The PDK used here is ASAP7 with modified .lib files: the timing, capacitance and power values were changed, while the .lef, .gds and wire RC files are unchanged. All results below are for the modified .lib, and differ from what the original PDK gives.

$ cat config.mk
export PLATFORM = asap7
export DESIGN_NAME = tick_scheduler
export DESIGN_NICKNAME = d
export VERILOG_FILES = /design/src/rtl/tick_scheduler.sv
export SDC_FILE = /design/constraint.sdc
export NUM_CORES = 1
export LEC_CHECK = 0
export BC_NLDM_LIB_FILES = /design/modified/asap7sc7p5t_AO_RVT_FF_nldm_211120.lib /design/modified/asap7sc7p5t_INVBUF_RVT_FF_nldm_220122.lib /design/modified/asap7sc7p5t_OA_RVT_FF_nldm_211120.lib /design/modified/asap7sc7p5t_SIMPLE_RVT_FF_nldm_211120.lib /design/modified/asap7sc7p5t_SEQ_RVT_FF_nldm_220123.lib
export BUFFER_PORTS_ARGS = -buffer_cell BUFx2_ASAP7_75t_R
export CAP_MARGIN = 15
export CORE_AREA = 1 1 17.5 17.7
export CORNER = BC
export CTS_CLUSTER_SIZE = 16
export DETAILED_ROUTE_END_ITERATION = 16
export DIE_AREA = 0 0 18.5 18.7
export PLACE_DENSITY = 0.71
export SYNTH_ARGS = -nofsm -noshare
export SYNTH_HDL_FRONTEND = slang
export SYNTH_SLANG_ARGS = --single-unit
$ cat constraint.sdc
# times in ps, capacitances in fF
create_clock -name clk -period 800 [get_ports clk]
set_clock_uncertainty 10 [all_clocks]
set_input_delay 40 -clock clk [delete_from_list [all_inputs] [get_ports clk]]
set_output_delay 40 -clock clk [all_outputs]
set_load 2 [all_outputs]
$ cat src/rtl/tick_scheduler.sv
// Multi-channel tick scheduler: a shared prescaler drives NUM_CH countdown timers whose
// expirations queue as one-deep pending events, drained round-robin over a valid/ready port.
module tick_scheduler #(
  parameter int PRESCALE = 100,
  parameter int NUM_CH   = 4,
  parameter int CNT_W    = 16
) (
  input  logic                       clk,
  input  logic                       rst,
  input  logic                       cmd_valid,
  input  logic [1:0]                 cmd_op,
  input  logic [$clog2(NUM_CH)-1:0]  cmd_ch,
  input  logic [CNT_W-1:0]           cmd_period,
  input  logic                       cmd_periodic,
  output logic                       cmd_err,
  output logic                       evt_valid,
  output logic [$clog2(NUM_CH)-1:0]  evt_ch,
  input  logic                       evt_ready,
  output logic [NUM_CH-1:0]          running,
  output logic [NUM_CH-1:0]          overrun
);
  localparam int CH_W = $clog2(NUM_CH);
  localparam int PS_W = $clog2(PRESCALE);
  localparam logic [1:0] OP_START = 2'b01;
  localparam logic [1:0] OP_STOP  = 2'b10;
  localparam logic [1:0] OP_CLR   = 2'b11;

  typedef enum logic {IDLE = 1'b0, RUN = 1'b1} ch_state_t;

  logic [PS_W-1:0]   pre_cnt_reg;
  logic              base_tick;
  logic              bad_ch;
  logic              start_ok;
  logic              accept;
  logic [NUM_CH-1:0] pending;
  logic [CH_W-1:0]   rr_reg;
  logic [CH_W-1:0]   rr_next;
  logic [CH_W-1:0]   pick;
  logic              found;

  assign base_tick = (pre_cnt_reg == PS_W'(PRESCALE - 1));
  assign start_ok  = (cmd_op == OP_START) && (cmd_period != '0);
  assign accept    = evt_valid && evt_ready;

  always_ff @(posedge clk or posedge rst) begin
    if (rst)            pre_cnt_reg <= '0;
    else if (base_tick) pre_cnt_reg <= '0;
    else                pre_cnt_reg <= pre_cnt_reg + 1'b1;
  end

  // Out-of-range channel numbers only exist when NUM_CH is not a power of two.
  generate
    if (NUM_CH == (1 << CH_W)) begin : g_full
      assign bad_ch = 1'b0;
    end else begin : g_part
      assign bad_ch = (cmd_ch >= CH_W'(NUM_CH));
    end
  endgenerate

  always_ff @(posedge clk or posedge rst) begin
    if (rst) cmd_err <= 1'b0;
    else     cmd_err <= cmd_valid && (bad_ch || ((cmd_op == OP_START) && (cmd_period == '0)));
  end

  generate
    for (genvar gi = 0; gi < NUM_CH; gi++) begin : g_ch
      ch_state_t        state_reg, state_next;
      logic [CNT_W-1:0] remain_reg, remain_next;
      logic [CNT_W-1:0] period_reg, period_next;
      logic             periodic_reg, periodic_next;
      logic             pending_reg, pending_next;
      logic             overrun_reg, overrun_next;
      logic             hit, accept_me, expire;

      assign hit       = cmd_valid && !bad_ch && (cmd_ch == CH_W'(gi));
      assign accept_me = accept && (evt_ch == CH_W'(gi));

      // Commands take priority over a coincident base tick.
      always_comb begin
        state_next    = state_reg;
        remain_next   = remain_reg;
        period_next   = period_reg;
        periodic_next = periodic_reg;
        overrun_next  = overrun_reg;
        expire        = 1'b0;
        if (hit && start_ok) begin
          state_next    = RUN;
          remain_next   = cmd_period;
          period_next   = cmd_period;
          periodic_next = cmd_periodic;
        end else if (hit && (cmd_op == OP_STOP)) begin
          state_next = IDLE;
        end else if ((state_reg == RUN) && base_tick) begin
          if (remain_reg == CNT_W'(1)) begin
            expire = 1'b1;
            if (periodic_reg) remain_next = period_reg;
            else              state_next  = IDLE;
          end else begin
            remain_next = remain_reg - 1'b1;
          end
        end
        if (hit && (cmd_op == OP_CLR)) overrun_next = 1'b0;
        if (expire && pending_reg && !accept_me) overrun_next = 1'b1;
        pending_next = expire || (pending_reg && !accept_me);
      end

      always_ff @(posedge clk or posedge rst) begin
        if (rst) begin
          state_reg    <= IDLE;
          remain_reg   <= '0;
          period_reg   <= '0;
          periodic_reg <= 1'b0;
          pending_reg  <= 1'b0;
          overrun_reg  <= 1'b0;
        end else begin
          state_reg    <= state_next;
          remain_reg   <= remain_next;
          period_reg   <= period_next;
          periodic_reg <= periodic_next;
          pending_reg  <= pending_next;
          overrun_reg  <= overrun_next;
        end
      end

      assign running[gi] = (state_reg == RUN);
      assign overrun[gi] = overrun_reg;
      assign pending[gi] = pending_reg;
    end
  endgenerate

  // First pending channel at or after the round-robin pointer, wrapping.
  always_comb begin
    logic [CH_W:0] sum;
    logic [CH_W-1:0] idx;
    pick  = rr_reg;
    found = 1'b0;
    sum   = '0;
    idx   = '0;
    for (int i = 0; i < NUM_CH; i++) begin
      sum = {1'b0, rr_reg} + (CH_W+1)'(i);
      if (sum >= (CH_W+1)'(NUM_CH)) sum = sum - (CH_W+1)'(NUM_CH);
      idx = sum[CH_W-1:0];
      if (!found && pending[idx]) begin
        found = 1'b1;
        pick  = idx;
      end
    end
  end

  assign rr_next = (evt_ch == CH_W'(NUM_CH - 1)) ? '0 : evt_ch + 1'b1;

  always_ff @(posedge clk or posedge rst) begin
    if (rst) begin
      evt_valid <= 1'b0;
      evt_ch    <= '0;
      rr_reg    <= '0;
    end else if (evt_valid) begin
      if (evt_ready) begin
        evt_valid <= 1'b0;
        rr_reg    <= rr_next;
      end
    end else if (found) begin
      evt_valid <= 1'b1;
      evt_ch    <= pick;
    end
  end
endmodule

$ cat asap7_excerpts/config.mk
# Some lines of asap7/config.mk
# A value set with ?= is a default, which the design's own settings replace.
export DONT_USE_CELLS          = *x1p*_ASAP7* *xp*_ASAP7*
export DONT_USE_CELLS          += SDF* ICG*
export MIN_ROUTING_LAYER       ?= M2
export MIN_CLK_ROUTING_LAYER   ?= M4
export MAX_ROUTING_LAYER       ?= M7
$ cat asap7_excerpts/tech.lef
# Some lines of asap7/lef/asap7_tech_1x_201209.lef
LAYER M1
  TYPE ROUTING ;
  DIRECTION VERTICAL ;
  PITCH 0.036 ;
  WIDTH 0.018 ;
END M1
LAYER M2
  TYPE ROUTING ;
  DIRECTION HORIZONTAL ;
  WIDTH 0.018 ;
  PITCH 0.045 0.036 ;
END M2
LAYER M3
  TYPE ROUTING ;
  DIRECTION VERTICAL ;
  PITCH 0.036 ;
  WIDTH 0.018 ;
END M3
LAYER M4
  TYPE ROUTING ;
  DIRECTION HORIZONTAL ;
  PITCH 0.048 ;
  WIDTH 0.024 ;
END M4
LAYER M5
  TYPE ROUTING ;
  DIRECTION VERTICAL ;
  PITCH 0.048 ;
  WIDTH 0.024 ;
END M5
LAYER M6
  TYPE ROUTING ;
  DIRECTION HORIZONTAL ;
  PITCH 0.064 ;
  WIDTH 0.032 ;
END M6
LAYER M7
  TYPE ROUTING ;
  DIRECTION VERTICAL ;
  PITCH 0.064 ;
  WIDTH 0.032 ;
  TYPE ROUTING ;
  DIRECTION VERTICAL ;
END M7
# Some lines of asap7/lef/asap7sc7p5t_28_R_1x_220121a.lef
SITE asap7sc7p5t
  CLASS CORE ;
  SIZE 0.054 BY 0.270 ;
END asap7sc7p5t
$ cat asap7_excerpts/setRC.tcl
# Some lines of asap7/setRC.tcl
# Resistance in kohm and capacitance in fF, per um of wire. Final timing uses extracted values instead.
set_layer_rc -layer M2 -resistance 4.62311E-02 -capacitance 1.84542E-01
set_layer_rc -layer M3 -resistance 3.63251E-02 -capacitance 1.53955E-01
set_layer_rc -layer M4 -resistance 2.03083E-02 -capacitance 1.89434E-01
set_layer_rc -layer M5 -resistance 1.93005E-02 -capacitance 1.71593E-01
set_layer_rc -layer M6 -resistance 1.18619E-02 -capacitance 1.76146E-01
set_layer_rc -layer M7 -resistance 1.25311E-02 -capacitance 1.47030E-01
set_wire_rc -signal -resistance 3.23151E-02 -capacitance 1.73323E-01
set_wire_rc -clock -resistance 5.13971E-02 -capacitance 1.44549E-01
$ cat asap7_excerpts/modified/cells.lib
/* modified .lib (not the original values) */
/* Excerpt of the modified library that the flow read. Cells: for some kinds of gate, the type with
   the most total area after synthesis of the first run. It also covers part of the worst setup path
   after layout of the first run. Some of that path's arcs have their delay table, with only the
   index points near the path's slews and loads. Of an arc's conditions, only those that set its
   delay on the path are kept. The other tables are samples, cut to their first index points. Units
   and nominal conditions, the same in each file, are given once. Other cells, attributes and tables
   are omitted. */
/* /design/modified/asap7sc7p5t_AO_RVT_FF_nldm_211120.lib (modified) */
library (asap7sc7p5t_AO_RVT_FF_nldm_211120) {
  delay_model : table_lookup;
  capacitive_load_unit (1,ff);
  leakage_power_unit : "1pW";
  time_unit : "1ps";
  voltage_unit : "1V";
  nom_voltage : 0.77;
  lu_table_template (delay_template_7x7_x1) {
    variable_1 : input_net_transition;
    variable_2 : total_output_net_capacitance;
  }
  cell (AO21x1_ASAP7_75t_R) {
    area : 0.08748;
    leakage_power () {
      value : 72.1733;
    }
    pin (Y) {
      direction : output;
      function : "(A1 * A2) + (B)";
      timing () {
        related_pin : "A1";
        timing_sense : positive_unate;
        timing_type : combinational;
        cell_rise (delay_template_7x7_x1) {
          index_1 ("40, 80");
          index_2 ("23.04, 46.08");
          values ( \
            "67.1879, 120.232", \
            "69.87, 122.939" \
          );
        }
      }
    }
    pin (A1) {
      direction : input;
      capacitance : 0.477406;
    }
    pin (A2) {
      direction : input;
      capacitance : 0.488313;
    }
    pin (B) {
      direction : input;
      capacitance : 0.488537;
    }
  }
}
/* /design/modified/asap7sc7p5t_INVBUF_RVT_FF_nldm_220122.lib (modified) */
library (asap7sc7p5t_INVBUF_RVT_FF_nldm_211120) {
  lu_table_template (delay_template_7x7_x1) {
    variable_1 : input_net_transition;
    variable_2 : total_output_net_capacitance;
  }
  cell (BUFx2_ASAP7_75t_R) {
    area : 0.0729;
    leakage_power () {
      value : 72.1922;
    }
    pin (Y) {
      direction : output;
      function : "A";
      timing () {
        related_pin : "A";
        timing_sense : positive_unate;
        timing_type : combinational;
        cell_fall (delay_template_7x7_x1) {
          index_1 ("5, 10");
          index_2 ("1.44, 2.88, 5.76, 11.52");
          values ( \
            "10.5821, 12.3283, 15.3426, 20.8268", \
            "11.8761, 13.6236, 16.6147, 22.0972" \
          );
        }
      }
    }
    pin (A) {
      direction : input;
      capacitance : 0.525108;
    }
  }
  cell (INVx1_ASAP7_75t_R) {
    area : 0.04374;
    leakage_power () {
      value : 16.3081;
    }
    pin (Y) {
      direction : output;
      function : "!A";
      timing () {
        related_pin : "A";
        timing_sense : negative_unate;
        timing_type : combinational;
        cell_rise (delay_template_7x7_x1) {
          index_1 ("5, 10, 20");
          index_2 ("0.72, 1.44, 2.88");
          values ( \
            "5.45694, 7.53187, 11.5949", \
            "7.00985, 9.29875, 13.3435", \
            "9.20752, 12.2479, 17.0388" \
          );
        }
      }
    }
    pin (A) {
      direction : input;
      capacitance : 0.622182;
    }
  }
}
/* /design/modified/asap7sc7p5t_OA_RVT_FF_nldm_211120.lib (modified) */
library (asap7sc7p5t_OA_RVT_FF_nldm_211120) {
  lu_table_template (delay_template_7x7_x1) {
    variable_1 : input_net_transition;
    variable_2 : total_output_net_capacitance;
  }
  power_lut_template (power_template_7x7_x1) {
    variable_1 : input_transition_time;
    variable_2 : total_output_net_capacitance;
  }
  cell (OA21x2_ASAP7_75t_R) {
    area : 0.10206;
    leakage_power () {
      value : 100.634;
    }
    pin (Y) {
      direction : output;
      function : "(A1 * B) + (A2 * B)";
      timing () {
        related_pin : "B";
        timing_sense : positive_unate;
        timing_type : combinational;
        when : "(A1 * A2)";
        cell_fall (delay_template_7x7_x1) {
          index_1 ("160, 320");
          index_2 ("1.44, 2.88, 5.76");
          values ( \
            "51.5424, 55.2301, 60.9916", \
            "69.0731, 73.283, 79.6289" \
          );
        }
      }
      internal_power () {
        related_pin : "B";
        when : "(!A1 * A2)";
        rise_power (power_template_7x7_x1) {
          index_1 ("5, 10, 20");
          index_2 ("1.44, 2.88, 5.76");
          values ( \
            "0.223311, 0.233645, 0.245161", \
            "0.217243, 0.226891, 0.23902", \
            "0.212351, 0.219256, 0.223509" \
          );
        }
      }
    }
    pin (A1) {
      direction : input;
      capacitance : 0.482318;
    }
    pin (A2) {
      direction : input;
      capacitance : 0.505822;
    }
    pin (B) {
      direction : input;
      capacitance : 0.49633;
    }
  }
  cell (OAI21x1_ASAP7_75t_R) {
    area : 0.11664;
    pin (Y) {
      direction : output;
      function : "(!A1 * !A2) + (!B)";
      timing () {
        related_pin : "A2";
        timing_sense : negative_unate;
        timing_type : combinational;
        cell_rise (delay_template_7x7_x1) {
          index_1 ("10, 20");
          index_2 ("0.72, 1.44");
          values ( \
            "12.3157, 14.9821", \
            "14.8712, 17.9169" \
          );
        }
      }
      timing () {
        related_pin : "B";
        timing_sense : negative_unate;
        timing_type : combinational;
        when : "(!A1 * A2)";
        cell_fall (delay_template_7x7_x1) {
          index_1 ("160, 320");
          index_2 ("5.76, 11.52, 23.04");
          values ( \
            "61.6616, 89.9255, 134.133", \
            "78.5474, 115.604, 173.842" \
          );
        }
      }
    }
    pin (A1) {
      direction : input;
      capacitance : 0.966584;
    }
    pin (A2) {
      direction : input;
      capacitance : 0.841558;
    }
    pin (B) {
      direction : input;
      capacitance : 1.07553;
    }
  }
}
/* /design/modified/asap7sc7p5t_SIMPLE_RVT_FF_nldm_211120.lib (modified) */
library (asap7sc7p5t_SIMPLE_RVT_FF_nldm_250407) {
  lu_table_template (delay_template_7x7) {
    variable_1 : input_net_transition;
    variable_2 : total_output_net_capacitance;
  }
  power_lut_template (power_template_7x7) {
    variable_1 : input_transition_time;
    variable_2 : total_output_net_capacitance;
  }
  cell (AND3x1_ASAP7_75t_R) {
    area : 0.08748;
    cell_leakage_power : 34.8204;
    leakage_power () {
      value : 34.8204;
    }
    pin (Y) {
      direction : output;
      function : "(A * B * C)";
      timing () {
        related_pin : "A";
        timing_sense : positive_unate;
        timing_type : combinational;
        cell_rise (delay_template_7x7) {
          index_1 ("5, 10, 20");
          index_2 ("0.72, 1.44");
          values ( \
            "16.5154, 19.1996", \
            "17.8321, 20.5013", \
            "20.442, 23.1253" \
          );
        }
      }
    }
    pin (A) {
      direction : input;
      capacitance : 0.653322;
    }
    pin (B) {
      direction : input;
      capacitance : 0.612447;
    }
    pin (C) {
      direction : input;
      capacitance : 0.645417;
    }
  }
  cell (NAND2x1_ASAP7_75t_R) {
    area : 0.08748;
    cell_leakage_power : 51.8462;
    leakage_power () {
      value : 51.8462;
    }
    pin (Y) {
      direction : output;
      function : "(!A) + (!B)";
      timing () {
        related_pin : "A";
        timing_sense : negative_unate;
        timing_type : combinational;
        cell_rise (delay_template_7x7) {
          index_1 ("5, 10, 20");
          index_2 ("0.72, 1.44, 2.88");
          values ( \
            "7.28964, 9.17177, 12.8303", \
            "8.83034, 10.7237, 14.4072", \
            "11.5566, 13.8094, 17.6382" \
          );
        }
      }
      internal_power () {
        related_pin : "B";
        rise_power (power_template_7x7) {
          index_1 ("5, 10, 20");
          index_2 ("0.72, 1.44");
          values ( \
            "0.222733, 0.243519", \
            "0.203146, 0.22118", \
            "0.196221, 0.20701" \
          );
        }
      }
    }
    pin (A) {
      direction : input;
      capacitance : 0.776866;
    }
    pin (B) {
      direction : input;
      capacitance : 0.777996;
    }
  }
  cell (NOR2x1_ASAP7_75t_R) {
    area : 0.08748;
    cell_leakage_power : 32.111;
    leakage_power () {
      value : 32.111;
    }
    pin (Y) {
      direction : output;
      function : "(!A * !B)";
      timing () {
        related_pin : "A";
        timing_sense : negative_unate;
        timing_type : combinational;
        cell_rise (delay_template_7x7) {
          index_1 ("10, 20");
          index_2 ("2.88, 5.76, 11.52");
          values ( \
            "18.8038, 28.8856, 48.9406", \
            "22.0478, 32.2238, 52.3261" \
          );
        }
      }
    }
    pin (A) {
      direction : input;
      capacitance : 1.04586;
    }
    pin (B) {
      direction : input;
      capacitance : 1.06002;
    }
  }
  cell (OR3x1_ASAP7_75t_R) {
    area : 0.08748;
    cell_leakage_power : 39.3156;
    leakage_power () {
      value : 39.3156;
    }
    pin (Y) {
      direction : output;
      function : "(A) + (B) + (C)";
    }
    pin (A) {
      direction : input;
      capacitance : 0.660232;
    }
    pin (B) {
      direction : input;
      capacitance : 0.619319;
    }
    pin (C) {
      direction : input;
      capacitance : 0.652731;
    }
  }
  cell (OR4x1_ASAP7_75t_R) {
    area : 0.10206;
    pin (Y) {
      direction : output;
      function : "(A) + (B) + (C) + (D)";
      timing () {
        related_pin : "B";
        timing_sense : positive_unate;
        timing_type : combinational;
        cell_fall (delay_template_7x7) {
          index_1 ("10, 20, 40");
          index_2 ("1.44, 2.88, 5.76");
          values ( \
            "31.1443, 36.4564, 45.406", \
            "33.5548, 38.8694, 47.828", \
            "38.0313, 43.4264, 52.5062" \
          );
        }
      }
    }
    pin (A) {
      direction : input;
      capacitance : 0.663499;
    }
    pin (B) {
      direction : input;
      capacitance : 0.619781;
    }
    pin (C) {
      direction : input;
      capacitance : 0.618457;
    }
    pin (D) {
      direction : input;
      capacitance : 0.636747;
    }
  }
  cell (TIEHIx1_ASAP7_75t_R) {
    area : 0.04374;
    cell_leakage_power : 0.518908;
    leakage_power () {
      value : 0.518908;
    }
    pin (H) {
      direction : output;
      function : "1";
    }
  }
  cell (XOR2x2_ASAP7_75t_R) {
    area : 0.16038;
    cell_leakage_power : 83.5916;
    leakage_power () {
      value : 83.5916;
    }
    pin (Y) {
      direction : output;
      function : "(A * !B) + (!A * B)";
      timing () {
        related_pin : "A";
        timing_sense : non_unate;
        timing_type : combinational;
        cell_rise (delay_template_7x7) {
          index_1 ("5, 10, 20");
          index_2 ("1.44, 2.88, 5.76");
          values ( \
            "24.4097, 27.1416, 31.7921", \
            "25.9603, 28.6965, 33.346", \
            "28.6569, 31.3954, 36.0479" \
          );
        }
      }
    }
    pin (A) {
      direction : input;
      capacitance : 0.806619;
    }
    pin (B) {
      direction : input;
      capacitance : 0.876209;
    }
  }
}
/* /design/modified/asap7sc7p5t_SEQ_RVT_FF_nldm_220123.lib (modified) */
library (asap7sc7p5t_SEQ_RVT_FF_nldm_220123) {
  lu_table_template (delay_template_7x7) {
    variable_1 : input_net_transition;
    variable_2 : total_output_net_capacitance;
  }
  power_lut_template (passive_power_template_7x1) {
    variable_1 : input_transition_time;
  }
  cell (DFFASRHQNx1_ASAP7_75t_R) {
    area : 0.37908;
    leakage_power () {
      value : 160.164;
    }
    pin (QN) {
      direction : output;
      function : "IQN";
      timing () {
        related_pin : "CLK";
        timing_sense : non_unate;
        timing_type : rising_edge;
        cell_rise (delay_template_7x7) {
          index_1 ("5, 10, 20");
          index_2 ("0.72, 1.44, 2.88");
          values ( \
            "47.6576, 52.2138, 59.734", \
            "49.6121, 54.1813, 61.7051", \
            "53.1052, 57.6749, 65.198" \
          );
        }
      }
    }
    pin (CLK) {
      direction : input;
      capacitance : 0.367301;
      internal_power () {
        when : "(!D * !RESETN * !SETN * !QN)";
        rise_power (passive_power_template_7x1) {
          index_1 ("5, 10");
          values ( \
            "0.37464, 0.369219" \
          );
        }
      }
    }
    pin (D) {
      direction : input;
      capacitance : 0.455103;
    }
    pin (RESETN) {
      direction : input;
      capacitance : 0.586124;
    }
    pin (SETN) {
      direction : input;
      capacitance : 0.850056;
    }
    ff (IQN,IQNN) {
      clear : "!SETN";
      clocked_on : "CLK";
      next_state : "!D";
      preset : "!RESETN";
    }
  }
}
# results with the modified .lib
# Word-level counts from Yosys, hierarchy flattened
# Cells that the tools add are included.
[classes]
add_sub_neg = 13
n_lt_le_gt_ge = 8
n_eq_ne = 26
muxes = 89
bitwise_logic = 1
n_reduce_logical = 84
[op_table]
columns = ["operator", "n"]
rows = [
  ["$mux 16", 20],
  ["$eq 16x1->1 const B", 4],
  ["$sub 16x1->16 const B", 4],
  ["$mux 1", 55],
  ["$logic_and 1x1->1", 43],
  ["$reduce_and 3->1", 8],
  ["$reduce_bool 3->1", 8],
  ["$mux 2", 9],
  ["$logic_not 16->1", 1],
  ["$reduce_bool 16->1", 1],
  ["$reduce_bool 2->1", 8],
  ["$eq 2x2->1 const B", 6],
  ["$lt 2x3->1 const B", 4],
  ["$ne 3x1->1 const B", 4],
  ["$ne 3x3->1 const B", 4],
  ["$ge 3x3->1 const B", 3],
  ["$bmux 1 s2", 4],
  ["$ne 2x2->1 const B", 4],
  ["$sub 2x1->2 const B", 4],
  ["$add 7x1->7 const B", 1],
  ["$eq 7x7->1 const B", 1],
  ["$logic_not 1->1", 7],
  ["$mux 7", 1],
  ["$add 2x2->3 const B", 2],
  ["8 further kinds", 15],
]
[word_totals]
register_bits = 157
input_bits = 25
output_inout_bits = 12
wordCells = 250

# Longest topological paths before layout
# Gate-level depths: netlist of the first run.
[depth]
depth_word = 16
depth_mapped = 10
mapped_depth_nobuf = 6

# Worst setup path after synthesis of the first run
# No wires, ideal clock.
[synth_path]
path_kind = "reg-to-reg"
from = "reg pre_cnt_reg[0]"
to = "reg g_ch[2].remain_reg[4]"
setup_ps = 21.0
t_arrival_ps = 230.4
t_required_ps = 769.0
path_slack_ps = 538.6
path_stages_with_launch = 9
n_path_buf = 2
period_less_slack_ps = 261.4
cell_sequence = "DFFASRHQNx1 -> OR2x2 -> OR5x1 -> BUFx3 -> AO211x2 -> OA21x2 -> BUFx3 -> OR3x1 -> OAI21x1"
[synth_via]
elab_chain_len = 4
[synth_rtl]
columns = ["element", "line", "rtl"]
rows = [
  ["start: declaration", "30", "logic [PS_W-1:0] pre_cnt_reg;"],
  ["start signal: assignment", "48", "else pre_cnt_reg <= pre_cnt_reg + 1'b1;"],
  ["$eq 7x7->1", "41", "assign base_tick = (pre_cnt_reg == PS_W'(PRESCALE - 1));"],
  ["$logic_and 1x1->1", "93", "end else if ((state_reg == RUN) && base_tick) begin"],
  ["$reduce_bool 2->1 (no source line)", "-", ""],
  ["$reduce_and 3->1 (no source line)", "-", ""],
  ["end signal: assignment", "117", "remain_reg <= remain_next;"],
  ["end: declaration", "68", "logic [CNT_W-1:0] remain_reg, remain_next;"],
]
# No other way between the ends.
# A chain may end at the register's enable or synchronous reset.

# Worst setup path after layout of the first run
[layout_path]
from = "in cmd_period[1]"
to = "reg g_ch[1].remain_reg[5]"
[layout_via]
elab_chain_len = 5
word_cells_on_any_way = 8
classes_between = "eq/ne (2); mux (1); reduce/logical (5)"
[layout_rtl]
columns = ["element", "line", "rtl"]
rows = [
  ["start: declaration", "13", "input logic [CNT_W-1:0] cmd_period,"],
  ["$reduce_bool 16->1 (*)", "42", "assign start_ok = (cmd_op == OP_START) && (cmd_period != '0);"],
  ["$logic_and 1x1->1 (*)", "42", ""],
  ["$logic_and 1x1->1 (*)", "86", "if (hit && start_ok) begin"],
  ["$ne 3x3->1 (no source line) (tied with other cells)", "-", ""],
  ["$reduce_and 3->1 (no source line)", "-", ""],
  ["end signal: assignment", "117", ""],
  ["end: declaration", "68", ""],
]
# Every way passes the cells marked *; elsewhere a longest branch is shown, timed or not.

# The excerpt's cells in the synthesized netlist of the first run
[synth_cells_by_type]
columns = ["lib_cell", "n", "area_um2"]
rows = [
  ["DFFASRHQNx1", 157, 59.516],
  ["OA21x2", 73, 7.450],
  ["NAND2x1", 82, 7.173],
  ["BUFx2", 66, 4.811],
  ["AO21x1", 54, 4.724],
  ["OAI21x1", 38, 4.432],
  ["AND3x1", 48, 4.199],
  ["INVx1", 89, 3.893],
  ["XOR2x2", 20, 3.208],
  ["NOR2x1", 26, 2.274],
  ["OR3x1", 22, 1.925],
  ["OR4x1", 7, 0.714],
  ["TIEHIx1", 1, 0.044],
  ["types not in the excerpt (27)", 249, 29.947],
  ["total", 932, 134.311],
]

# Cell delays on the worst setup path of the routed design of the first run
# With extracted wires. A load is pins plus wire; the timer also models wire resistance, so a delay can differ from the table's value at that load.
[layout_path_start]
path_kind = "input-to-reg"
port_arrival_ps = 40.0
[layout_path_arcs]
columns = ["lib_cell", "arc", "edges", "wire_delay_in_ps", "input_slew_ps", "load_cap_fF", "cell_delay_ps", "out_arrival_ps"]
rows = [
  ["BUFx2", "A->Y", "fall->fall", 0.0, 0.1, 0.56, 8.2, 48.3],
  ["BUFx2", "A->Y", "fall->fall", 0.0, 3.8, 8.68, 16.2, 64.5],
  ["OR4x1", "B->Y", "fall->fall", 3.5, 23.9, 1.93, 36.2, 104.2],
  ["NOR2x1", "A->Y", "fall->rise", 0.2, 18.8, 5.53, 30.8, 135.1],
  ["AO21x1", "A1->Y", "rise->rise", 0.4, 50.4, 32.63, 85.6, 221.2],
  ["OAI21x1", "B->Y", "rise->fall", 4.7, 185.1, 19.55, 124.4, 350.3],
  ["OA21x2", "B->Y", "fall->fall", 4.2, 186.1, 0.89, 52.9, 407.4],
  ["OAI21x1", "A2->Y", "fall->rise", 0.1, 14.2, 0.51, 12.6, 420.1],
]
[layout_path_end]
t_arrival_ps = 420.1
t_required_ps = 815.5
path_slack_ps = 395.4

# results with the modified .lib
==> Implementation_results.wiki, run 1 <==
{| class="wikitable"
! Metric !! Value
|-
| Result of the run || finished clean
|-
| Area of the placeable core || around 270 um^2
|-
| # setup viols final || 0
|-
| Max Slew Vio Count || 0
|-
| Post-route setup TNS || 0 ps
|-
| Shortest period the worst path allows || 404.6 ps
|-
| # IOs || 37
|-
| M2 wire length || between 1000 and 1500 um
|-
| Initial standard-cell utilization of the core || about half
|-
| FF-to-FF setup slack || 436 ps
|-
| Number of buffers inserted during clock tree synthesis || 17
|-
| Dpl hpwl || approximately 1900 um
|-
| Setup repair after global routing missed its margin || no
|-
| Antenna violation net count after detailed routing || 0
|-
| Category of the most critical setup path || in -> reg
|-
| # rows || a little over 60
|-
| Wire length of the first global-routing pass || around 4400 um
|-
| Total number of nets in the final design || between 1000 and 1500
|-
| Fraction of final layout cells sized beyond drive strength 1 || a little over a quarter
|-
| Die Y || ~19 um
|-
| Antenna Cells || 0
|-
| Cells on Worst Hold Path || 2
|-
| Max_slew headroom || between 40% and 50%
|-
| Initial DRC count || ~300
|-
| Critical R2R Capture || g_ch[1].remain_reg[12]
|-
| Library cell with the highest instance count after synthesis || DFFASRHQNx1_ASAP7_75t_R
|-
| Post-Synthesis Cell Area || between 100 and 150 um^2
|-
| Power Total || roughly 1100 uW
|-
| DRC violation count after routing || 0
|-
| Cell leakage power || approximately 0.056 uW
|-
| Critical path capture point type || flop
|-
| Vias after detailed routing || 9524
|-
| Area of the die || 346.0 um^2
|-
| M3 Wirelength || between 1000 and 1500 um
|-
| Leading post-synthesis cells by cell area || DFFASRHQNx1_ASAP7_75t_R 44%, OA21x2_ASAP7_75t_R 5.5%, NAND2x1_ASAP7_75t_R 5.3%
|-
| Routability cong. || about 0.57
|-
| Synth warnings || 1
|-
| Length of the first detailed-routing pass in iterations || 4
|-
| Routed via count divided by cell count || approximately 8
|-
| Sequential-to-total area share from yosys stat || 44.31%
|-
| Number of sinks on the clock net || ~160
|-
| Most instantiated cells after synthesis || 157 x DFFASRHQNx1_ASAP7_75t_R, 89 x INVx1_ASAP7_75t_R, 82 x NAND2x1_ASAP7_75t_R
|-
| Max Fanout on Critical Path || 42
|-
| Root buffer cell || BUFx4_ASAP7_75t_R
|-
| Clock edge transition at the registers on the reported setup and hold paths || slightly below 10 ps
|-
| Fmax || 2.472 GHz
|-
| Final WL || roughly 2800 um
|-
| End point of the worst hold path || g_ch[3].remain_reg[12]
|-
| Hold Vio Cnt, Final || 0
|-
| Total instance count after detailed placement || between 1000 and 1500
|-
| Pin count of the biggest net entering global routing || 97
|-
| Post-DR wirelength/cell || approximately 2.3 um
|-
| Syn Inst Count || 932
|-
| Vias in the first global route || around 8100
|-
| H-tree levels || 4
|-
| Maximum count of clock buffers along a single path || 2
|-
| Width of the die || between 15 and 20 um
|-
| Synthesized flop and latch total || 157
|-
| Proportion of synthesized flip-flops having asynchronous set or reset || 100.0%
|-
| CTS tree || built
|-
| Worst VDD drop || between 0.002 and 0.003 V
|-
| Dominant register cell in the synthesized netlist || DFFASRHQNx1_ASAP7_75t_R
|-
| Required time at the worst-slack endpoint || roughly 820 ps
|-
| Number of cells upsized or downsized after cts || 0
|-
| Distinct cell type count after synthesis || 40
|-
| Element type at the critical path start || input port
|-
| Power density relative to cell area || ~7400 mW/mm^2
|-
| Worst Hold Class || in -> reg
|-
| Fin cells || about 1200
|-
| Synth top area share || between 40 and 50%
|-
| Largest area contributor in the netlist || DFFASRHQNx1_ASAP7_75t_R
|-
| Slew of the pin with the lowest slew margin || 186.8 ps
|-
| Total M4 wirelength after detailed routing || around 330 um
|-
| Total of buffers placed on input and output ports || 36
|-
| Arrival time of data at the critical path endpoint || 420 ps
|-
| Per-instance average area after synthesis || between 0.1 and 0.15 um^2
|-
| Clock network latency to the later pin of the worst-skew pair || approximately 48 ps
|-
| Remaining global-route overflow || 0
|-
| Hold path startpoint || cmd_period[12]
|-
| Number of cells traversed by the worst register-to-register path || 6
|-
| Reported max-cap violation count || 0
|-
| Final cycle utilization of the critical path || about half
|-
| Total GRT Usage || between 9 and 10%
|-
| Growth of design area from synthesis to finish || 11.05%
|-
| Reg-to-reg startpoint || pre_cnt_reg[0]
|}
## worst max-delay path: stages
cell                 delay (ps)
BUFx2_ASAP7_75t_R             8
BUFx2_ASAP7_75t_R            16
OR4x1_ASAP7_75t_R            36
NOR2x1_ASAP7_75t_R           31
AO21x1_ASAP7_75t_R           86
OAI21x1_ASAP7_75t_R         124
OA21x2_ASAP7_75t_R           53
OAI21x1_ASAP7_75t_R          13
## power by group
part	total [uW]	switching, uW	internal [uW]
Clock	369	99.9	269
Combinational	275	103	172
Sequential	462	68.5	393
Total	1110	271	835
## worst max path at each step
stage	startpoint	to	slack, ps	depth (start not counted)
3_5_place_dp	cmd_period[1]	g_ch[1].remain_reg[5]	363	7
6_report	cmd_period[1]	g_ch[1].remain_reg[5]	395	8
4_1_cts	cmd_period[15]	g_ch[1].remain_reg[5]	403	8
5_1_grt	cmd_period[1]	g_ch[1].remain_reg[5]	382	8
2_1_floorplan	rst	cmd_err	534	1
3_3_place_gp	cmd_period[1]	g_ch[1].remain_reg[5]	363	7
## layout by cell type (no fill, tap or decap), types with 20 or more instances in the layout
cell	count
NOR2x1_ASAP7_75t_R	26
AND4x1_ASAP7_75t_R	22
DFFASRHQNx1_ASAP7_75t_R	157
BUFx2_ASAP7_75t_R	51
NAND2x1_ASAP7_75t_R	82
OR3x1_ASAP7_75t_R	22
AND2x2_ASAP7_75t_R	28
AND3x1_ASAP7_75t_R	48
OA21x2_ASAP7_75t_R	73
TIEHIx1_ASAP7_75t_R	157
AO221x1_ASAP7_75t_R	21
OAI21x1_ASAP7_75t_R	38
AOI21x1_ASAP7_75t_R	31
INVx1_ASAP7_75t_R	88
XOR2x2_ASAP7_75t_R	20
OA211x2_ASAP7_75t_R	37
AO21x1_ASAP7_75t_R	54
## cells by family after synthesis
group / count (synthesis) / share of synthesized area, %
flops: 157 / 44.31
simple gates: 274 / 18.95
compound gates: 301 / 25.56
xor+xnor: 33 / 3.941
buf+inv: 166 / 7.197
other cells: 1 / 0.03257
## repair_timing
action | in CTS | in global routing
endpoints found under the hold margin | 10 | 47
hold buffers | 9 | 6
setup buffers | 0 | 0
## per-layer routing
layer | vias up | part of all wire, % | global-route usage (%)
M7 | - | 0 | 0
M6 | 0 | 0.11 | 0
M5 | 2 | 1.1 | 1.591
M4 | 49 | 12 | 2.655
M3 | 656 | 49 | 19.37
M2 | 5400 | 38 | 24.78
M1 | 3417 | - | -
## final cells by class
cell class,instances,area (um^2)
fill,1377,122.1
clock inverter,6,0.4666
inverter,89,3.922
tap,122,3.558
sequential,157,59.52
timing repair buffer,54,4.214
multi-input combinational,608,65.09
clock buffer,25,5.526
tie,157,6.867
## metrics by stage
step | cell area [um^2] | utilization (%) | worst slack, ps | hold slack, ps
2_1_floorplan | 141.1 | - | 533.6 | 25.91
3_3_place_gp | 141.7 | 52.25 | 362.8 | 33.51
3_5_place_dp | 141.7 | 52.25 | 362.7 | 33.99
4_1_cts | 148.4 | 54.71 | 403.1 | 0.1339
5_1_grt | 149.2 | 54.99 | 381.8 | 0.04931
6_report | 149.2 | 54.99 | 395.4 | 1.504
(Power assumes the default switching activity.)
==> inputs of run 2 (changes only) <==
==> constraint.sdc (replaced) <==
# times in ps, capacitances in fF
create_clock -name clk -period 395 [get_ports clk]
set_clock_uncertainty 10 [all_clocks]
set_input_delay 19.75 -clock clk [delete_from_list [all_inputs] [get_ports clk]]
set_output_delay 19.75 -clock clk [all_outputs]
set_load 2 [all_outputs]
# results with the modified .lib
==> run 2 against run 1 <==
Effect of this change:
- power is 98% higher
- non-clock buffer count increased by 56
- die area unchanged
- first-iteration DRC count increased by 9.1%
- sequential power increased by 100%
- hold slack worse by 0.15 ps
- cell area is 2.4% higher
- register-to-register slack got worse by 350 ps
- sequential cell count stayed put
- sequential share of layout area down 0.94 points
- global-route usage rose by 0.53 points
- critical path depth decreased by 1
- critical endpoint is now g_ch[3].remain_reg[5]
==> Implementation_results.wiki, run 2 (synthesis gave the netlist of run 1 again) <==
{| class="wikitable"
! Metric !! Value
|-
| Max stage delay on crit path || 66 ps (was 124 ps)
|-
| Worst Path Buf+Inv || 1 (was 2)
|-
| Worst Hold Class || in -> reg (unchanged)
|-
| Wire length of the first global-routing pass || 4554 um (was 4359 um)
|-
| Number of sinks on the clock net || 157 (unchanged)
|-
| M2 capacity usage during global routing || 26.38% (was 24.78%)
|-
| Initial standard-cell utilization of the core || 49.51% (unchanged)
|-
| Area of the placeable core || 271.3 um^2 (unchanged)
|-
| Number of inserted filler cells in the final layout || 1410 (was 1377)
|-
| Initial DRC count || 324 (was 297)
|-
| H-tree levels || 4 (unchanged)
|-
| Max Slew Vio Count || 0 (unchanged)
|-
| Remaining global-route overflow || 0 (unchanged)
|-
| Total GRT Usage || 10.39% (was 9.859%)
|-
| Total instance count after detailed placement || 1178 (was 1171)
|-
| # IOs || 37 (unchanged)
|-
| GRT M4 Usage || 1.822% (was 2.655%)
|-
| Fin cells || 1275 (was 1218)
|-
| CTS tree || built (unchanged)
|-
| Max Fanout on Critical Path || 13 (was 42)
|-
| Die Y || 18.70 um (unchanged)
|-
| Dpl hpwl || 1901 um (was 1900 um)
|-
| Arrival time of data at the critical path endpoint || 342 ps (was 420 ps)
|-
| Number of buffers inserted during clock tree synthesis || 17 (unchanged)
|-
| Global Route M3 Usage || 20.72% (was 19.37%)
|-
| Setup repair after global routing missed its margin || no (unchanged)
|-
| Final cycle utilization of the critical path || 78.78%
|-
| Fraction of final layout cells sized beyond drive strength 1 || 29.75% (was 26.09%)
|-
| Element type at the critical path start || flop (was input port)
|-
| Antenna violation net count after detailed routing || 0 (unchanged)
|-
| Pre-CTS worst setup slack || 87.56 ps (was 362.7 ps)
|-
| Layer with the highest usage after global routing || M2 (unchanged)
|-
| Routability cong. || 0.5838 (was 0.5713)
|-
| Result of the run || finished clean (unchanged)
|-
| Max_slew headroom || 65.58% (was 41.63%)
|-
| Clock network latency to the later pin of the worst-skew pair || 48 ps (about the same)
|-
| # setup viols final || 0 (unchanged)
|-
| Most frequent cells in the layout || 157 x DFFASRHQNx1_ASAP7_75t_R, 157 x TIEHIx1_ASAP7_75t_R, 100 x BUFx2_ASAP7_75t_R, 88 x INVx1_ASAP7_75t_R, 82 x NAND2x1_ASAP7_75t_R (was 157 x DFFASRHQNx1_ASAP7_75t_R, 157 x TIEHIx1_ASAP7_75t_R, 88 x INVx1_ASAP7_75t_R, 82 x NAND2x1_ASAP7_75t_R, 73 x OA21x2_ASAP7_75t_R)
|-
| Width of the die || 18.50 um (unchanged)
|-
| Fmax || about 3.2 GHz
|-
| Worst VDD drop || 0.006164 V (was 0.002926 V)
|-
| Post-route setup TNS || 0 ps (unchanged)
|-
| Power density relative to cell area || 14310 mW/mm^2 (was 7415 mW/mm^2)
|-
| Required time at the worst-slack endpoint || 426 ps (was 816 ps)
|-
| Routed via count divided by cell count || 7.733 (was 7.819)
|-
| Vias after detailed routing || 9860 (was 9524)
|-
| Slew of the pin with the lowest slew margin || 110.1 ps (was 186.8 ps)
|-
| Reported max-cap violation count || 0 (unchanged)
|-
| Clock edge transition at the registers on the reported setup and hold paths || 10 ps (about the same)
|-
| Cell type group with the largest total delay on the critical path || simple AND/OR/NAND/NOR gates (was compound AO/OA/AOI/OAI gates)
|-
| Pin count of the biggest net entering global routing || 96 (was 97)
|-
| Area of the die || 346.0 um^2 (unchanged)
|-
| PnR worst setup slack || 83.82 ps (was 395.4 ps)
|-
| Length of the first detailed-routing pass in iterations || 5 (was 4)
|-
| Antenna Cells || 0 (unchanged)
|-
| Critical path capture point type || flop (unchanged)
|-
| Sequential cell area || 59.52 um^2 (unchanged)
|-
| Category of the most critical setup path || reg -> reg (was in -> reg)
|-
| Growth of design area from synthesis to finish || 13.73% (was 11.05%)
|-
| Hold Vio Cnt, Final || 0 (unchanged)
|-
| Total of buffers placed on input and output ports || 36 (unchanged)
|-
| Shortest period the worst path allows || approximately 310 ps
|-
| # rows || 61 (unchanged)
|-
| Maximum count of clock buffers along a single path || 2 (unchanged)
|-
| Total number of nets in the final design || 1165 (was 1109)
|-
| DRC violation count after routing || 0 (unchanged)
|-
| Cell repeated most along the worst path || OR2x2_ASAP7_75t_R
|-
| Final WL || 2949 um (was 2839 um)
|-
| Multi-input logic area || 65.09 um^2 (unchanged)
|-
| Vias in the first global route || 8398 (was 8107)
|-
| Root buffer cell || BUFx4_ASAP7_75t_R (unchanged)
|-
| Number of buffers inserted to repair setup after CTS || 0 (unchanged)
|-
| Sequence of cells on the critical path || OR2x2 -> OR5x1 -> OR2x2 -> AO21x1 -> OA211x2 -> AO221x1 -> BUFx2 (was BUFx2 -> BUFx2 -> OR4x1 -> NOR2x1 -> AO21x1 -> OAI21x1 -> OA21x2 -> OAI21x1)
|-
| Slowest cell on the critical path || OR5x1_ASAP7_75t_R (was OAI21x1_ASAP7_75t_R)
|-
| Post-DR wirelength/cell || 2.313 um (was 2.331 um)
|-
| Cell leakage power || 0.05825 uW (was 0.05634 uW)
|}
-- run 2: path summary, 6_finish.rpt --
| check | from | endpoint | slack (ps) | depth (start not counted) |
|---|---|---|---|---|
| hold reg to reg | g_ch[2].period_reg[4] | g_ch[2].period_reg[4] | 34 | 1 |
| hold / removal | cmd_period[14] | g_ch[2].period_reg[14] | 1 | 4 |
| setup / recovery | pre_cnt_reg[1] | g_ch[3].remain_reg[5] | 84 | 7 |
| max in group asynchronous | rst | g_ch[3].period_reg[11] | 303 | 7 |
| setup reg to reg | pre_cnt_reg[1] | g_ch[3].remain_reg[5] | 84 | 7 |
| min in group asynchronous | rst | g_ch[1].remain_reg[3] | 2 | 6 |
-- run 2: worst reg2reg max path, stage by stage, from the launching register on --
cell and delay [ps]:
DFFASRHQNx1_ASAP7_75t_R 60, OR2x2_ASAP7_75t_R 27, OR5x1_ASAP7_75t_R 66, OR2x2_ASAP7_75t_R 36, AO21x1_ASAP7_75t_R 34, OA211x2_ASAP7_75t_R 42, AO221x1_ASAP7_75t_R 20, BUFx2_ASAP7_75t_R 11
-- run 2: repair_timing --
action                                  4_1_cts  5_1_grt
gates resized for setup                       0        0
endpoints found under the setup margin        0        0
hold buffers                                 61        3
hold endpoints to repair                    137       24
-- run 2: per-stage QoR --
stage	utilization [%]	total power [uW]	hold slack [ps]	area, um^2
6_report	56.31	2186	1.351	152.8
5_1_grt	56.31	2242	0.04692	152.8
4_1_cts	56.11	2183	0.2519	152.2
3_5_place_dp	52.48	1491	23.27	142.4
3_3_place_gp	52.48	1487	23.23	142.4
2_1_floorplan	-	1447	5.656	141.1
-- run 2: final cells by class --
class,count,share of cell area [%]
sequential,157,38.96
clock buffer,23,3.102
clock inverter,9,0.4391
tie,157,4.496
multi-input combinational,608,42.61
inverter,89,2.568
tap,122,2.329
timing repair buffer,110,5.498
-- run 2: power breakdown --
part           internal [uW]  switching [uW]
Clock                    466             205
Sequential               796             139
Combinational            366             213
Total                   1630             557
-- run 2: layer usage --
metal	vias to the layer above	wire length (um)	part of all wire, %
M6	0	0	0
M4	47	331	11
M3	682	1461	50
M7	-	0	0
M1	3530	-	-
M5	0	44	1.5
M2	5601	1112	38
==> inputs of run 3 (changes only) <==
==> config.mk (replaced) <==
export PLATFORM = asap7
export DESIGN_NAME = tick_scheduler
export DESIGN_NICKNAME = d
export VERILOG_FILES = /design/src/rtl/tick_scheduler.sv
export SDC_FILE = /design/constraint.sdc
export NUM_CORES = 1
export LEC_CHECK = 0
export ABC_AREA = 1
export BC_NLDM_LIB_FILES = /design/modified/asap7sc7p5t_AO_RVT_FF_nldm_211120.lib /design/modified/asap7sc7p5t_INVBUF_RVT_FF_nldm_220122.lib /design/modified/asap7sc7p5t_OA_RVT_FF_nldm_211120.lib /design/modified/asap7sc7p5t_SIMPLE_RVT_FF_nldm_211120.lib /design/modified/asap7sc7p5t_SEQ_RVT_FF_nldm_220123.lib
export BUFFER_PORTS_ARGS = -buffer_cell BUFx2_ASAP7_75t_R
export CAP_MARGIN = 15
export CORE_AREA = 1 1 19.1 19.3
export CORNER = BC
export CTS_CLUSTER_SIZE = 16
export DETAILED_ROUTE_END_ITERATION = 16
export DIE_AREA = 0 0 20.1 20.3
export PLACE_DENSITY = 0.73
export SYNTH_ARGS = -nofsm -noshare
export SYNTH_HDL_FRONTEND = slang
export SYNTH_SLANG_ARGS = --single-unit
==> constraint.sdc (replaced) <==
# times in ps, capacitances in fF
create_clock -name clk -period 285 [get_ports clk]
set_clock_uncertainty 10 [all_clocks]
set_input_delay 14.25 -clock clk [delete_from_list [all_inputs] [get_ports clk]]
set_output_delay 14.25 -clock clk [all_outputs]
set_load 2 [all_outputs]
# results with the modified .lib
==> run 3 against run 2 <==
Effect of this change:
- the run now ends with hold timing unresolved
- synthesized area grew 20%
- fmax grew 17%
- critical path depth increased by 3
- cell area rose by 21%
- wire length rose by 13%
- clock power rose by 46%
- utilization rose by 0.47 points
- die area up 18%
- non-clock buffer count rose by 50
- largest cell class unchanged
==> Implementation_results.wiki, run 3 <==
{| class="wikitable"
! Metric !! Value
|-
| Result of the run || complete, but fails checks (was finished clean)
|-
| Violations in the final reports || hold timing
|-
| Number of cells upsized or downsized after cts || 0 (unchanged)
|-
| Sequential-to-total area share from yosys stat || 36.97% (was 44.31%)
|-
| # setup viols final || 0 (unchanged)
|-
| Total of hold buffers inserted after clock tree synthesis || 92 (was 61)
|-
| Antenna violation net count after detailed routing || 0 (unchanged)
|-
| Proportion of synthesized flip-flops having asynchronous set or reset || 100.0% (unchanged)
|-
| Max_slew headroom || 67.86% (was 65.58%)
|-
| Element type at the critical path start || flop (unchanged)
|-
| Most common cell after layout, fill and taps aside || NAND2x1_ASAP7_75t_R
|-
| Antenna Cells || 0 (unchanged)
|-
| Vias after detailed routing || 11260 (was 9860)
|-
| Total number of nets in the final design || 1545 (was 1165)
|-
| Total of buffers placed on input and output ports || 36 (unchanged)
|-
| Remaining global-route overflow || 0 (unchanged)
|-
| Growth of design area from synthesis to finish || 15.09% (was 13.73%)
|-
| Largest area contributor in the netlist || DFFASRHQNx1_ASAP7_75t_R (unchanged)
|-
| Category of the most critical setup path || reg -> reg (unchanged)
|-
| Switching fraction of total power || 30.76% (was 25.48%)
|-
| Reported max-cap violation count || 0 (unchanged)
|-
| Fmax || 3.765 GHz (was 3.214 GHz)
|-
| Worst Hold Class || in -> async (was in -> reg)
|-
| Vias in the first global route || 10180 (was 8398)
|-
| Worst hold slack across all endpoints || -0.9531 ps (was 1.351 ps)
|-
| Worst VDD drop || 0.006518 V (was 0.006164 V)
|-
| Post-route setup TNS || 0 ps (unchanged)
|-
| Synth top area share || 36.97% (was 44.31%)
|-
| Leading post-synthesis cells by cell area || DFFASRHQNx1_ASAP7_75t_R 37%, NAND2x1_ASAP7_75t_R 14%, AOI21x1_ASAP7_75t_R 7.5% (was DFFASRHQNx1_ASAP7_75t_R 44%, OA21x2_ASAP7_75t_R 5.5%, NAND2x1_ASAP7_75t_R 5.3%)
|-
| Hold Vio Cnt, Final || 1 (was 0)
|-
| # IOs || 37 (unchanged)
|-
| Number of inserted filler cells in the final layout || 1758 (was 1410)
|-
| Routed via count divided by cell count || 6.758 (was 7.733)
|-
| Number of buffers inserted to repair setup after CTS || 0 (unchanged)
|-
| Dpl hpwl || 2258 um (was 1901 um)
|-
| Power Internal || 2544 uW (was 1629 uW)
|-
| Reg-to-reg startpoint || pre_cnt_reg[1] (unchanged)
|-
| Critical path capture point type || flop (unchanged)
|-
| Per-instance average area after synthesis || 0.1303 um^2 (was 0.1441 um^2)
|-
| Number of buffers inserted during clock tree synthesis || 17 (unchanged)
|-
| Initial DRC count || 222 (was 324)
|-
| Most instantiated cells after synthesis || 258 x NAND2x1_ASAP7_75t_R, 222 x INVx1_ASAP7_75t_R, 157 x DFFASRHQNx1_ASAP7_75t_R (was 157 x DFFASRHQNx1_ASAP7_75t_R, 89 x INVx1_ASAP7_75t_R, 82 x NAND2x1_ASAP7_75t_R)
|-
| Combinational cell fraction of total power || 37.4% (was 26.5%)
|-
| Total GRT Usage || 10.18% (was 10.39%)
|-
| Routability cong. || 0.5699 (was 0.5838)
|-
| FF-to-FF setup slack || 19 ps (was 84 ps)
|-
| # rows || 67 (was 61)
|-
| Setup repair after global routing missed its margin || no (unchanged)
|-
| Maximum count of clock buffers along a single path || 2 (unchanged)
|-
| H-tree levels || 4 (unchanged)
|-
| Initial standard-cell utilization of the core || 49.34% (was 49.51%)
|-
| Cell leakage power || 0.07264 uW (was 0.05825 uW)
|-
| Area of the die || 408.0 um^2 (was 346.0 um^2)
|-
| Clock network latency to the later pin of the worst-skew pair || 51 ps (was 48 ps)
|-
| Critical R2R Capture || g_ch[0].remain_reg[6] (was g_ch[3].remain_reg[5])
|-
| Syn Inst Count || 1235 (was 932)
|-
| Reg power frac || 35.9% (was 42.8%)
|-
| Fraction of final layout cells sized beyond drive strength 1 || 19.84% (was 29.75%)
|-
| Library cell with the highest instance count after synthesis || NAND2x1_ASAP7_75t_R (was DFFASRHQNx1_ASAP7_75t_R)
|-
| Post-Synthesis Cell Area || 161.0 um^2 (was 134.3 um^2)
|-
| Number of sinks on the clock net || 157 (unchanged)
|-
| Wire length of the first global-routing pass || 5268 um (was 4554 um)
|-
| Pin count of the biggest net entering global routing || 69 (was 96)
|-
| Clock edge transition at the registers on the reported setup and hold paths || 9 ps (was 10 ps)
|-
| Sw Pwr || 1130 uW (was 557.0 uW)
|-
| Area of the placeable core || 326.3 um^2 (was 271.3 um^2)
|-
| Root buffer cell || BUFx4_ASAP7_75t_R (unchanged)
|-
| Distinct cell type count after synthesis || 34 (was 40)
|-
| DRC violation count after routing || 0 (unchanged)
|-
| Required time at the worst-slack endpoint || 304 ps (was 426 ps)
|-
| Shortest period the worst path allows || 265.6 ps (was 311.2 ps)
|-
| Width of the die || 20.10 um (was 18.50 um)
|-
| Share of total power in the clock network || 26.7% (was 30.7%)
|-
| Power density relative to cell area || 19830 mW/mm^2 (was 14310 mW/mm^2)
|-
| Arrival time of data at the critical path endpoint || 285 ps (was 342 ps)
|-
| Final cycle utilization of the critical path || 93.19% (was 78.78%)
|-
| Die Y || 20.30 um (was 18.70 um)
|-
| Post-DR wirelength/cell || 2.001 um (was 2.313 um)
|-
| Length of the first detailed-routing pass in iterations || 4 (was 5)
|-
| Most frequent cells in the layout || 258 x NAND2x1_ASAP7_75t_R, 221 x INVx1_ASAP7_75t_R, 157 x DFFASRHQNx1_ASAP7_75t_R, 157 x TIEHIx1_ASAP7_75t_R, 131 x BUFx2_ASAP7_75t_R (was 157 x DFFASRHQNx1_ASAP7_75t_R, 157 x TIEHIx1_ASAP7_75t_R, 100 x BUFx2_ASAP7_75t_R, 88 x INVx1_ASAP7_75t_R, 82 x NAND2x1_ASAP7_75t_R)
|-
| Dominant register cell in the synthesized netlist || DFFASRHQNx1_ASAP7_75t_R (unchanged)
|-
| Final WL || 3333 um (was 2949 um)
|-
| Slew of the pin with the lowest slew margin || 102.8 ps (was 110.1 ps)
|-
| Synth warnings || 1 (unchanged)
|-
| Synthesized flop and latch total || 157 (unchanged)
|-
| Max Slew Vio Count || 0 (unchanged)
|-
| CTS tree || built (unchanged)
|-
| Max Fanout on Critical Path || 15 (was 13)
|-
| Number of cells traversed by the worst register-to-register path || 10 (was 7)
|}
run 3: critical path: stages, from the launching register on:
cell and delay, ps:
DFFASRHQNx1_ASAP7_75t_R 65, NOR2x1_ASAP7_75t_R 22, AND3x1_ASAP7_75t_R 25, AND2x2_ASAP7_75t_R 22, NAND2x1_ASAP7_75t_R 7, INVx1_ASAP7_75t_R 12, NAND2x2_ASAP7_75t_R 15, NAND2x2_ASAP7_75t_R 10
BUFx3_ASAP7_75t_R 20, NOR2x1_ASAP7_75t_R 17, AOI21x1_ASAP7_75t_R 9
run 3: final cells by class:
class / count / area [um^2] / share of cell area, %
Clock buffer: 26 / 5.278 / 2.849
Clock inverter: 5 / 0.3208 / 0.1731
Inverter: 229 / 10.18 / 5.493
Multi-Input combinational cell: 798 / 86.93 / 46.92
Sequential cell: 157 / 59.52 / 32.12
Tap cell: 134 / 3.907 / 2.109
Tie cell: 157 / 6.867 / 3.707
Timing Repair Buffer: 160 / 12.28 / 6.626
run 3: cells by family (layout without fill, tap and decap cells):
logic type | after synthesis | after routing | share of synthesized area [%]
AND/OR/NAND/NOR | 462 | 462 | 28.38
AO/OA/AOI/OAI | 295 | 295 | 21.54
buffers and inverters | 279 | 420 | 9.003
flip-flops | 157 | 157 | 36.97
XOR/XNOR | 41 | 41 | 4.085
other | 1 | 157 | 0.02717
run 3: power by group through the flow:
stage / sequential, uW / clock, uW / combinational (uW)
2_1_floorplan: 1320 / 0 / 1170
3_3_place_gp: 1330 / 0 / 1300
3_5_place_dp: 1330 / 0 / 1310
4_1_cts: 1320 / 989 / 1370
5_1_grt: 1330 / 1010 / 1450
6_report: 1320 / 982 / 1370
run 3: worst max path at each step:
stage                                      from                     end  slack [ps]
after floorplan           g_ch[1].remain_reg[9]  g_ch[1].remain_reg[10]          37
after global placement           pre_cnt_reg[1]   g_ch[3].remain_reg[1]          30
after detailed placement         pre_cnt_reg[1]   g_ch[3].remain_reg[1]          26
after CTS                        pre_cnt_reg[1]   g_ch[3].remain_reg[1]          20
after global routing             pre_cnt_reg[1]  g_ch[3].remain_reg[13]          10
final                            pre_cnt_reg[1]   g_ch[0].remain_reg[6]          19
run 3: metal layers:
layer  up-vias  wire (um)  share of wire, %  track usage [%]
M2        6316       1227                37            24.24
M1        4297          -                 -                -
M4          48        337                10            1.871
M3         596       1706                51            21.26
M7           -          0                 0                0
M6           0          0                 0                0
M5           2         61               1.8            2.112
run 3: stage by stage:
step                setup WS [ps]  util (%)  area (um^2)  power, uW  std cells
CTS                         19.57     56.74        185.1       3680       1664
floorplan                   36.62         -        167.8       2490       1391
global route                9.528     56.78        185.3       3792       1666
detailed placement          25.66     52.97        172.8       2641       1541
global placement            30.25     52.97        172.8       2626       1541
finish                      19.40     56.78        185.3       3674       1666
